===== config.mk =====
export PLATFORM = asap7
export DESIGN_NAME = axi_rd_arbiter
export DESIGN_NICKNAME = d
export VERILOG_FILES = /design/src/rtl/mnet_axi_pkg.sv /design/src/rtl/axi_rd_arbiter_rr_pick.sv /design/src/rtl/axi_rd_arbiter.sv
export SDC_FILE = /design/constraint.sdc
export NUM_CORES = 1
export LEC_CHECK = 0
export ABC_CLOCK_PERIOD_IN_PS = 230
export CORE_ASPECT_RATIO = 0.9
export CORE_MARGIN = 1.5
export CORE_UTILIZATION = 30
export CORNER = TC
export DETAILED_ROUTE_END_ITERATION = 8
export DONT_BUFFER_PORTS = 1
export GPL_TIMING_DRIVEN = 0
export PLACE_DENSITY = 0.5
export SLEW_MARGIN = 0
export SYNTH_ARGS = -nofsm -noshare
export SYNTH_HDL_FRONTEND = slang
export SYNTH_SLANG_ARGS = --single-unit

===== constraint.sdc =====
# times in ps, capacitances in fF
create_clock -name clk -period 230 [get_ports clk]
set_input_delay 23 -clock clk [delete_from_list [all_inputs] [get_ports clk]]
set_output_delay 23 -clock clk [all_outputs]
set_load 5 [all_outputs]

===== src/rtl/mnet_axi_pkg.sv =====
// Shared types for the AXI read-port arbiter: FSM state encoding and burst-code width.
package mnet_axi_pkg;

  typedef enum logic [1:0] {
    IDLE,
    ADDR,
    DATA
  } arb_state_e;

  localparam int BURST_CODE_W = 4;

endpackage


===== src/rtl/axi_rd_arbiter_rr_pick.sv =====
// rr_pick: combinational round-robin picker; the first requester at or after ptr wins.
module rr_pick #(
  parameter int NREQ = 2
) (
  input  logic [NREQ-1:0]         req,
  input  logic [$clog2(NREQ)-1:0] ptr,
  output logic [NREQ-1:0]         gnt,
  output logic [$clog2(NREQ)-1:0] idx
);

  localparam int IW = $clog2(NREQ);

  logic found;

  // Scan from ptr with wrap-around; the modulo keeps non-power-of-two NREQ in range.
  always_comb begin
    gnt   = '0;
    idx   = '0;
    found = 1'b0;
    for (int off = 0; off < NREQ; off++) begin
      if (!found && req[(int'(ptr) + off) % NREQ]) begin
        found = 1'b1;
        gnt[(int'(ptr) + off) % NREQ] = 1'b1;
        idx = IW'((int'(ptr) + off) % NREQ);
      end
    end
  end

endmodule


===== src/rtl/axi_rd_arbiter.sv =====
// axi_rd_arbiter: round-robin sharing of one AXI read port (AR+R) among NREQ clients.
// Optional macro RLAST_CHECK_EN adds a beat counter that flags bursts whose rlast is misplaced.
module axi_rd_arbiter
  import mnet_axi_pkg::*;
#(
  parameter int DW    = 32,
  parameter int AW    = 32,
  parameter int NREQ  = 2,
  parameter int BURST = 16
) (
  input  logic                         clk,
  input  logic                         rst,
  input  logic [NREQ-1:0]              req_arvalid,
  input  logic [NREQ*AW-1:0]           req_araddr,
  input  logic [NREQ*BURST_CODE_W-1:0] req_arburst,
  output logic [NREQ-1:0]              req_arready,
  output logic [NREQ-1:0]              req_rvalid,
  output logic [DW-1:0]                req_rdata,
  output logic [NREQ-1:0]              req_rlast,
  output logic                         arvalid,
  output logic [AW-1:0]                araddr,
  output logic [BURST_CODE_W-1:0]      arburst,
  input  logic                         arready,
  input  logic                         rvalid,
  input  logic [DW-1:0]                rdata,
  input  logic                         rlast,
  output logic                         busy,
  output logic [$clog2(NREQ)-1:0]      gnt_id,
  output logic                         err_len
);

  localparam int IW = $clog2(NREQ);

  if (NREQ < 2 || NREQ > 8 || BURST < 1) begin : g_bad_param
    $error("axi_rd_arbiter: NREQ must be 2..8 and BURST at least 1");
  end

  arb_state_e      state;
  logic [IW-1:0]   rr_ptr;
  logic [IW-1:0]   rr_next;
  logic [IW-1:0]   pick_idx;
  logic [NREQ-1:0] pick_onehot;
  logic [NREQ-1:0] gnt_onehot;

  rr_pick #(.NREQ(NREQ)) u_pick (
    .req (req_arvalid),
    .ptr (rr_ptr),
    .gnt (pick_onehot),
    .idx (pick_idx)
  );

  assign gnt_onehot = NREQ'(1) << gnt_id;
  assign rr_next    = (gnt_id == IW'(NREQ - 1)) ? '0 : gnt_id + IW'(1);

  always_ff @(posedge clk) begin
    if (rst) begin
      state   <= IDLE;
      rr_ptr  <= '0;
      gnt_id  <= '0;
      arvalid <= 1'b0;
      araddr  <= '0;
      arburst <= '0;
    end else begin
      case (state)
        IDLE: begin
          if (|pick_onehot) begin
            gnt_id  <= pick_idx;
            araddr  <= req_araddr[int'(pick_idx)*AW +: AW];
            arburst <= req_arburst[int'(pick_idx)*BURST_CODE_W +: BURST_CODE_W];
            arvalid <= 1'b1;
            state   <= ADDR;
          end
        end
        ADDR: begin
          if (arready) begin
            arvalid <= 1'b0;
            state   <= DATA;
          end
        end
        DATA: begin
          // Pointer moves past the finished client so the others get the next turn.
          if (rvalid && rlast) begin
            rr_ptr <= rr_next;
            state  <= IDLE;
          end
        end
        default: state <= IDLE;
      endcase
    end
  end

  // Handshake and beat routing are zero-latency; beats outside DATA go nowhere.
  assign busy        = (state != IDLE);
  assign req_arready = (state == ADDR && arready) ? gnt_onehot : '0;
  assign req_rvalid  = (state == DATA && rvalid) ? gnt_onehot : '0;
  assign req_rlast   = (state == DATA && rvalid && rlast) ? gnt_onehot : '0;
  assign req_rdata   = (state == DATA) ? rdata : '0;

`ifdef RLAST_CHECK_EN
  localparam int CW = $clog2(BURST) + 1;

  logic [CW-1:0] beat_cnt;
  logic [CW-1:0] beat_num;

  assign beat_num = beat_cnt + CW'(1);

  // Counter is zeroed while waiting in ADDR, so every burst starts counting at beat 1.
  always_ff @(posedge clk) begin
    if (rst) begin
      beat_cnt <= '0;
      err_len  <= 1'b0;
    end else begin
      err_len <= 1'b0;
      if (state == ADDR) begin
        beat_cnt <= '0;
      end else if (state == DATA && rvalid) begin
        beat_cnt <= beat_num;
        err_len  <= (rlast != (beat_num == CW'(BURST)));
      end
    end
  end
`else
  assign err_len = 1'b0;
`endif

endmodule


==> flow_summary.ini, run 1 <==
[detailed_routing]
avgRoutedWirePerCell_um = 2.46
drt_iter0_drc = 78
vias_per_cell = 6.73
first_pass_iters = 4
via_count = 3817
drc = 0
ant_nets = 0
wirelength_um = 1400

[clock_tree]
cts_htree_levels = 2
cts_num_sinks = 41
clk_pin_slew_ps = 24
cts_root_buf = BUFx4
cts_tree = done
numCtsBuffers = 5
clockBufferDepth = 2
insertion_delay_ps = 57

[finish]
layout_commonest_cell = BUFx2
antenna_cells = 0
layout_common_cells = BUFx2, OA21x2, INVx1, DFFHQNx1, NAND2x1
drive_gt1_share_pct = 66.9
layout.nets = 597
stdcell_area_sq_um = 58.5
fin_cells = 567
area_growth_pct = 43.3
fin_util_pct = 44.2

[flow_run]
maxCapViolCount = 0

[die]
core_area_sq_um = 132
die-area_sq_um = 215
initial_core_util_pct = 30.8
io_pins = 189
dieHeight_um = 14.1
dieWidth_um = 15.3
rows = 40

[setup_path]
path_max_fanout = 10
cp.arrival_ps = 287
end_kind = flop
critPathLaunchType = flop
worstPathRequired_ps = 276
startpoint = state[1]
reg2reg_slack_ps = -11
reg2reg_depth = 6
r2r_start = state[1]
crit_type = reg2reg
reg2reg_to = araddr[16]

[sta]
hold_viol = 0
setup-tns-final_ps = -584
fmax_ghz = 4.15
fin_skew_ps = 3.66
setup_viol = 75
tightest_slew_ps = 62.5
worst_slack_ps = -10.8
period_share_pct = 105
maxSlewViolCount = 0
min_period_ps = 241
rsz0062_at_grt = yes
relSlewSlack_pct = 80.5

[power]
leakage_uw = 0.0538
powerDensity_nw_per_um2 = 12500
peakVddDrop_v = 0.00255

[global_route]
gr-total-overflow = 0
m4_usage_pct = 3.87
grt_pass1_vias = 3585
use_m2_pct = 15.4
grt_use_m3_pct = 13.4
busiest_layer = M2
grt_usage_pct = 7.34
grt_start_max_net_pins = 12
grt_pass1_wl_um = 1970

[synth]
synth_top_cell_by_area = DFFHQNx1
synth_area_sq_um = 40.8
synth_cell_types = 21
synth_area_leaders = DFFHQNx1, OA21x2, OAI21x1
ys_ff_latch = 41
synth_top_cell_area_share_pct = 29.3
synth-seq-area-share_pct = 29.3
syn_nets = 467
postSynthAreaPerCell_sq_um = 0.115
yosys_warnings = 1
synthCells = 356

[worst_hold_path]
hold-path-cell-count = 3
hold_start = req_araddr[7]
min_to = araddr[7]
hp-class = in2reg

[placed_design]
dp.cells = 436
placed_cell_area_sq_um = 43.2
place_ws_ps = -14.8
hpwl_um = 985
place_congestion = 0.539
numPortBuffers = 0

[status]
violations = negative setup slack
status = complete, but fails checks
-- per-stage QoR --
step / hold slack, ps / total power [uW]
after floorplan: 17.7 / 523
after global placement: 18.9 / 548
after detailed placement: 18.7 / 549
after CTS: 0.0907 / 729
after global routing: 0.0284 / 760
final: 2.59 / 734
-- power breakdown --
| group | leakage, uW | switching [uW] | internal [uW] |
|---|---|---|---|
| Combinational | 0.0436 | 196 | 157 |
| Clock | 0.000801 | 69.4 | 52.3 |
| Sequential | 0.00935 | 8.42 | 250 |
-- synthesized netlist by cell type (all sizes together) --
| cell type | count |
|---|---|
| OA21 | 110 |
| INV | 43 |
| DFFHQN | 41 |
| NAND2 | 39 |
| OAI21 | 37 |
| BUF | 36 |
| AND3 | 35 |
| NOR2 | 3 |
| OA211 | 3 |
| AND2 | 2 |
| OR3 | 2 |
| AND5 | 1 |
| AOI211 | 1 |
| AOI21 | 1 |
| NAND3 | 1 |
| TIELO | 1 |
-- kinds of logic after synthesis --
group | share of synthesized area (%)
compound gates | 39.6
other cells | 0.107
simple gates | 18.0
flops | 29.3
buf+inv | 12.9
-- state kept, by name (all words and copies together), names as in the netlist --
register / cells
araddr: 32
arburst: 4
arvalid: 1
gnt_id: 1
rr_ptr: 1
state: 2
-- worst max-delay path: stages (launching register included) --
cell	delay (ps)
DFFHQNx2	72
BUFx6f	26
OA211x2	44
BUFx12f	27
BUFx12f	22
OAI21x1	10
OA21x2	22
-- repair_timing --
item,4_1_cts,5_1_grt
endpoints found under the hold margin,39,31
cloned,1,0
pin swaps,3,3
hold buffers,78,31
setup buffers,14,0
setup endpoints to repair,77,77
gates resized for setup,106,1
-- final cells by class --
class	count	area (sq um)
flip-flops and latches	41	12.0
inverters	43	1.97
repair buffers	124	9.43
fillers	622	73.9
multi-input cells	235	27.9
well taps	80	2.33
clock buffers	8	0.729
tie cells	1	0.0437
plain buffers	35	4.10
-- how the worst max path moves through the flow --
stage | slack, ps | cells after the start | endpoint
after CTS | -9 | 3 | req_arready[0]
after global routing | -16 | 6 | araddr[20]
after detailed placement | -15 | 6 | gnt_id
after global placement | -14 | 6 | gnt_id
after floorplan | 1 | 6 | gnt_id
final | -11 | 6 | araddr[16]
-- per-layer routing --
layer,wire length (um),up-vias
M5,143,0
M7,0,-
M4,165,127
M3,585,301
M1,-,1443
M2,502,1946
M6,0,0
(Power assumes the default switching activity.)
==> run 2: changes to the inputs <==
--- a/config.mk
+++ b/config.mk
@@ -5,7 +5,7 @@
 export SDC_FILE = /design/constraint.sdc
 export NUM_CORES = 1
 export LEC_CHECK = 0
-export ABC_CLOCK_PERIOD_IN_PS = 230
+export ABC_CLOCK_PERIOD_IN_PS = 240
 export CORE_ASPECT_RATIO = 0.9
 export CORE_MARGIN = 1.5
 export CORE_UTILIZATION = 30
@@ -13,7 +13,8 @@
 export DETAILED_ROUTE_END_ITERATION = 8
 export DONT_BUFFER_PORTS = 1
 export GPL_TIMING_DRIVEN = 0
-export PLACE_DENSITY = 0.5
+export PLACE_DENSITY = 0.48
+export SKIP_CTS_REPAIR_TIMING = 1
 export SLEW_MARGIN = 0
 export SYNTH_ARGS = -nofsm -noshare
 export SYNTH_HDL_FRONTEND = slang
==> constraint.sdc (replaced) <==
# times in ps, capacitances in fF
create_clock -name clk -period 240 [get_ports clk]
set_input_delay 24 -clock clk [delete_from_list [all_inputs] [get_ports clk]]
set_output_delay 24 -clock clk [all_outputs]
set_load 5 [all_outputs]
==> flow_summary.ini, run 2 (synthesized netlist as in run 1, its figures left out) <==
[global_route]
grt_pass1_vias = 3044
grt_usage_pct = 6.61
grt_pass1_wl_um = 1760
grt_start_max_net_pins = 12
gr-total-overflow = 0

[die]
rows = 40
initial_core_util_pct = 30.8
core_area_sq_um = 132
io_pins = 189
dieHeight_um = 14.1
dieWidth_um = 15.3
die-area_sq_um = 215

[status]
violations = negative setup slack
status = complete, but fails checks

[detailed_routing]
avgRoutedWirePerCell_um = 2.51
drc = 0
ant_nets = 0
wl_m4_um = 179
first_pass_iters = 2
vias_per_cell = 6.79
wl_m2_um = 498
wirelength_um = 1350
dr_wl_m3_um = 536
via_count = 3653
drt_iter0_drc = 54
routed.top_layer = M5

[power]
powerDensity_nw_per_um2 = 12300
peakVddDrop_v = 0.00265
leakage_uw = 0.0510

[sta]
period_share_pct = 104
hold_viol = 0
setup_viol = 74
tightest_slew_ps = 61.9
maxSlewViolCount = 0
relSlewSlack_pct = 80.7
hold_ws_ps = 3.12
fin_skew_ps = 3.16
worst_slack_ps = -9.52
setup-tns-final_ps = -372
min_period_ps = 250
fmax_ghz = 4.01
rsz0062_at_grt = yes

[clock_tree]
cts_root_buf = BUFx4
insertion_delay_ps = 56
cts_tree = done
clk_pin_slew_ps = 24
numCtsBuffers = 5
cts_num_sinks = 41
cts_htree_levels = 2
clockBufferDepth = 2

[placed_design]
hpwl_um = 980
dp.cells = 436
place_ws_ps = -6.17
place_congestion = 0.550
numPortBuffers = 0

[worst_hold_path]
hp-class = in2reg

[finish]
fin_util_pct = 42.3
drive_gt1_share_pct = 64.8
seqCellArea_sq_um = 12.0
antenna_cells = 0
reg_top3 = araddr x32, arburst x4, state x2
multi_input_area_sq_um = 27.7
fin_cells = 538
largest_register = araddr
fillers = 653
largest_register_ffs = 32
layout_common_cells = OA21x2, BUFx2, INVx1, DFFHQNx1, NAND2x1
layout_commonest_cell = OA21x2
area_growth_pct = 37.2
layout.nets = 568

[flow_run]
maxCapViolCount = 0

[setup_path]
crit_type = reg2out
critPathLaunchType = flop
worstPathRequired_ps = 216
path_max_fanout = 9
end_kind = primary output
cp.arrival_ps = 226
## run 2: power by group
| group | switching (uW) | internal [uW] |
|---|---|---|
| combinational | 184 | 141 |
| sequential | 9.34 | 240 |
| clock | 64.9 | 50.1 |
| total | 258 | 431 |
## run 2: final cells by class
| class | count | area share [%] |
|---|---|---|
| Multi-Input combinational cell | 235 | 49.5 |
| Buffer | 35 | 7.16 |
| Tie cell | 1 | 0.0781 |
| Tap cell | 80 | 4.16 |
| Timing Repair Buffer | 94 | 12.8 |
| Timing Repair inverter | 1 | 0.104 |
| Inverter | 43 | 3.54 |
| Clock buffer | 8 | 1.30 |
| Sequential cell | 41 | 21.4 |
## run 2: final timing paths
path                       from             end  slack [ps]  cells after the start
setup reg to reg       state[1]      araddr[14]          -8                      6
hold / removal    req_araddr[8]       araddr[8]           3                      3
setup / recovery       state[0]  req_arready[1]         -10                      3
hold reg to reg          rr_ptr          rr_ptr          57                      1
## run 2: layer usage
| metal | global-route usage (%) | vias to the layer above |
|---|---|---|
| M7 | 0 | - |
| M6 | 0 | 0 |
| M5 | 3.83 | 0 |
| M4 | 5.35 | 114 |
| M3 | 10.4 | 284 |
| M2 | 13.7 | 1870 |
| M1 | - | 1385 |
## run 2: critical path, stage by stage, from the launching register on
cell and delay [ps]:
DFFHQNx1 68, BUFx6f 32, OR3x2 45, NOR2x2 23
## run 2: metrics by stage
stage / area, sq um / total power (uW)
floorplan: 40.8 / 501
global placement: 43.2 / 526
detailed placement: 43.2 / 526
CTS: 43.9 / 638
global route: 56.0 / 716
finish: 56.0 / 689
==> run 3: changes to the inputs <==
--- a/config.mk
+++ b/config.mk
@@ -5,7 +5,6 @@
 export SDC_FILE = /design/constraint.sdc
 export NUM_CORES = 1
 export LEC_CHECK = 0
-export ABC_CLOCK_PERIOD_IN_PS = 240
 export CORE_ASPECT_RATIO = 0.9
 export CORE_MARGIN = 1.5
 export CORE_UTILIZATION = 30
@@ -14,7 +13,7 @@
 export DONT_BUFFER_PORTS = 1
 export GPL_TIMING_DRIVEN = 0
 export PLACE_DENSITY = 0.48
-export SKIP_CTS_REPAIR_TIMING = 1
+export SETUP_SLACK_MARGIN = 30.0
 export SLEW_MARGIN = 0
 export SYNTH_ARGS = -nofsm -noshare
 export SYNTH_HDL_FRONTEND = slang
==> flow_summary.ini, run 3 (synthesized netlist as in run 1, its figures left out) <==
[clock_tree]
cts_root_buf = BUFx4
clockBufferDepth = 2
cts_num_sinks = 41
cts_tree = done
insertion_delay_ps = 57
cts_htree_levels = 2
numCtsBuffers = 5
clk_pin_slew_ps = 24

[die]
core_area_sq_um = 132
die-area_sq_um = 215
dieWidth_um = 15.3
dieHeight_um = 14.1
initial_core_util_pct = 30.8
rows = 40
io_pins = 189

[detailed_routing]
first_pass_iters = 4
wl_m4_um = 164
ant_nets = 0
via_count = 3790
wl_m2_um = 490
avgRoutedWirePerCell_um = 2.44
drt_iter0_drc = 56
vias_per_cell = 6.66
dr_wl_m3_um = 573
drc = 0
wirelength_um = 1390

[worst_hold_path]
hold_start = req_arburst[0]
min_to = arburst[0]
hold-path-cell-count = 3
hp-class = in2reg

[global_route]
grt_use_m3_pct = 13.5
grt_usage_pct = 7.46
grt_start_max_net_pins = 12
grt_pass1_vias = 3580
busiest_layer = M2
use_m2_pct = 15.1
m4_usage_pct = 4.05
gr-total-overflow = 0
grt_pass1_wl_um = 1980

[finish]
layout.nets = 600
largest_register_ffs = 32
area_growth_pct = 46.1
layout_common_cells = BUFx2, OA21x2, DFFHQNx1, INVx1, NAND2x1
antenna_cells = 0
reg_top3 = araddr x32, arburst x4, state x2
largest_register = araddr
drive_gt1_share_pct = 67.1
fin_cells = 569
layout_commonest_cell = BUFx2
fin_util_pct = 45.1

[sta]
fmax_ghz = 4.16
tightest_slew_ps = 64.0
min_period_ps = 241
worst_slack_ps = -0.554
setup-tns-final_ps = -1.16
rsz0062_at_grt = yes
setup_viol = 3
hold_viol = 0
hold_ws_ps = 3.88
period_share_pct = 100
relSlewSlack_pct = 80.0
maxSlewViolCount = 0
fin_skew_ps = 3.21

[placed_design]
numPortBuffers = 0
hpwl_um = 992
place_congestion = 0.551
dp.cells = 436

[setup_path]
cp.arrival_ps = 286
reg2reg_to = araddr[10]
end_kind = flop
worstPathRequired_ps = 286
reg2reg_slack_ps = -0.6
critPathLaunchType = flop
reg2reg_depth = 7
r2r_start = state[0]
path_max_fanout = 6
crit_type = reg2reg

[status]
status = complete, but fails checks
violations = negative setup slack

[power]
powerDensity_nw_per_um2 = 12100
leakage_uw = 0.0556
peakVddDrop_v = 0.00280

[flow_run]
maxCapViolCount = 0
-- run 3: through the flow --
step	cell area [sq um]	power (uW)	setup WS, ps
final	59.6	723	-0.554
after global routing	59.6	749	-11.2
after CTS	57.9	721	-3.26
after detailed placement	43.2	527	0.653
after global placement	43.2	527	1.05
after floorplan	40.9	502	14.3
-- run 3: worst max path at each step --
stage                  start        endpoint  slack (ps)  cells past startpoint
floorplan           state[1]          gnt_id          14                      6
global placement    state[1]          gnt_id           1                      6
detailed placement  state[1]          gnt_id         0.7                      6
CTS                 state[0]  req_arready[1]          -3                      3
global route        state[0]  req_arready[0]         -11                      3
finish              state[0]      araddr[10]        -0.6                      7
-- run 3: layout make-up --
cell class	instances	area, sq um
Sequential cell	41	12.0
Fill cell	657	72.7
Buffer	36	4.32
Clock buffer	7	0.700
Tap cell	80	2.33
Multi-Input combinational cell	235	27.9
Tie cell	1	0.0437
Inverter	43	1.95
Timing Repair Buffer	126	10.4
-- run 3: what timing repair did --
item,in CTS,in global routing
hold buffers,88,22
setup buffers,11,0
hold endpoints to repair,40,22
gates resized for setup,114,5
cloned,5,0
setup endpoints to repair,79,78
pin swaps,7,4
-- run 3: per-layer routing --
metal  part of all wire [%]  vias up
M2                       35     1938
M4                       12      130
M7                        0        -
M3                       41      274
M5                       11        0
M1                        -     1448
M6                        0        0
-- run 3: report_power, final --
group	total [uW]	switching, uW	internal [uW]	leakage, uW
combinational	359	192	167	0.0454
sequential	247	7.86	239	0.00930
clock	116	66.7	49.6	0.000801
total	723	267	456	0.0556
-- run 3: worst max-delay path, stage by stage (launching register included) --
cell and delay [ps]:
DFFHQNx1 61, BUFx3 27, OA211x2 37, BUFx6f 21
BUFx12f 22, BUFx12f 21, OAI21x1 8, OA21x2 25
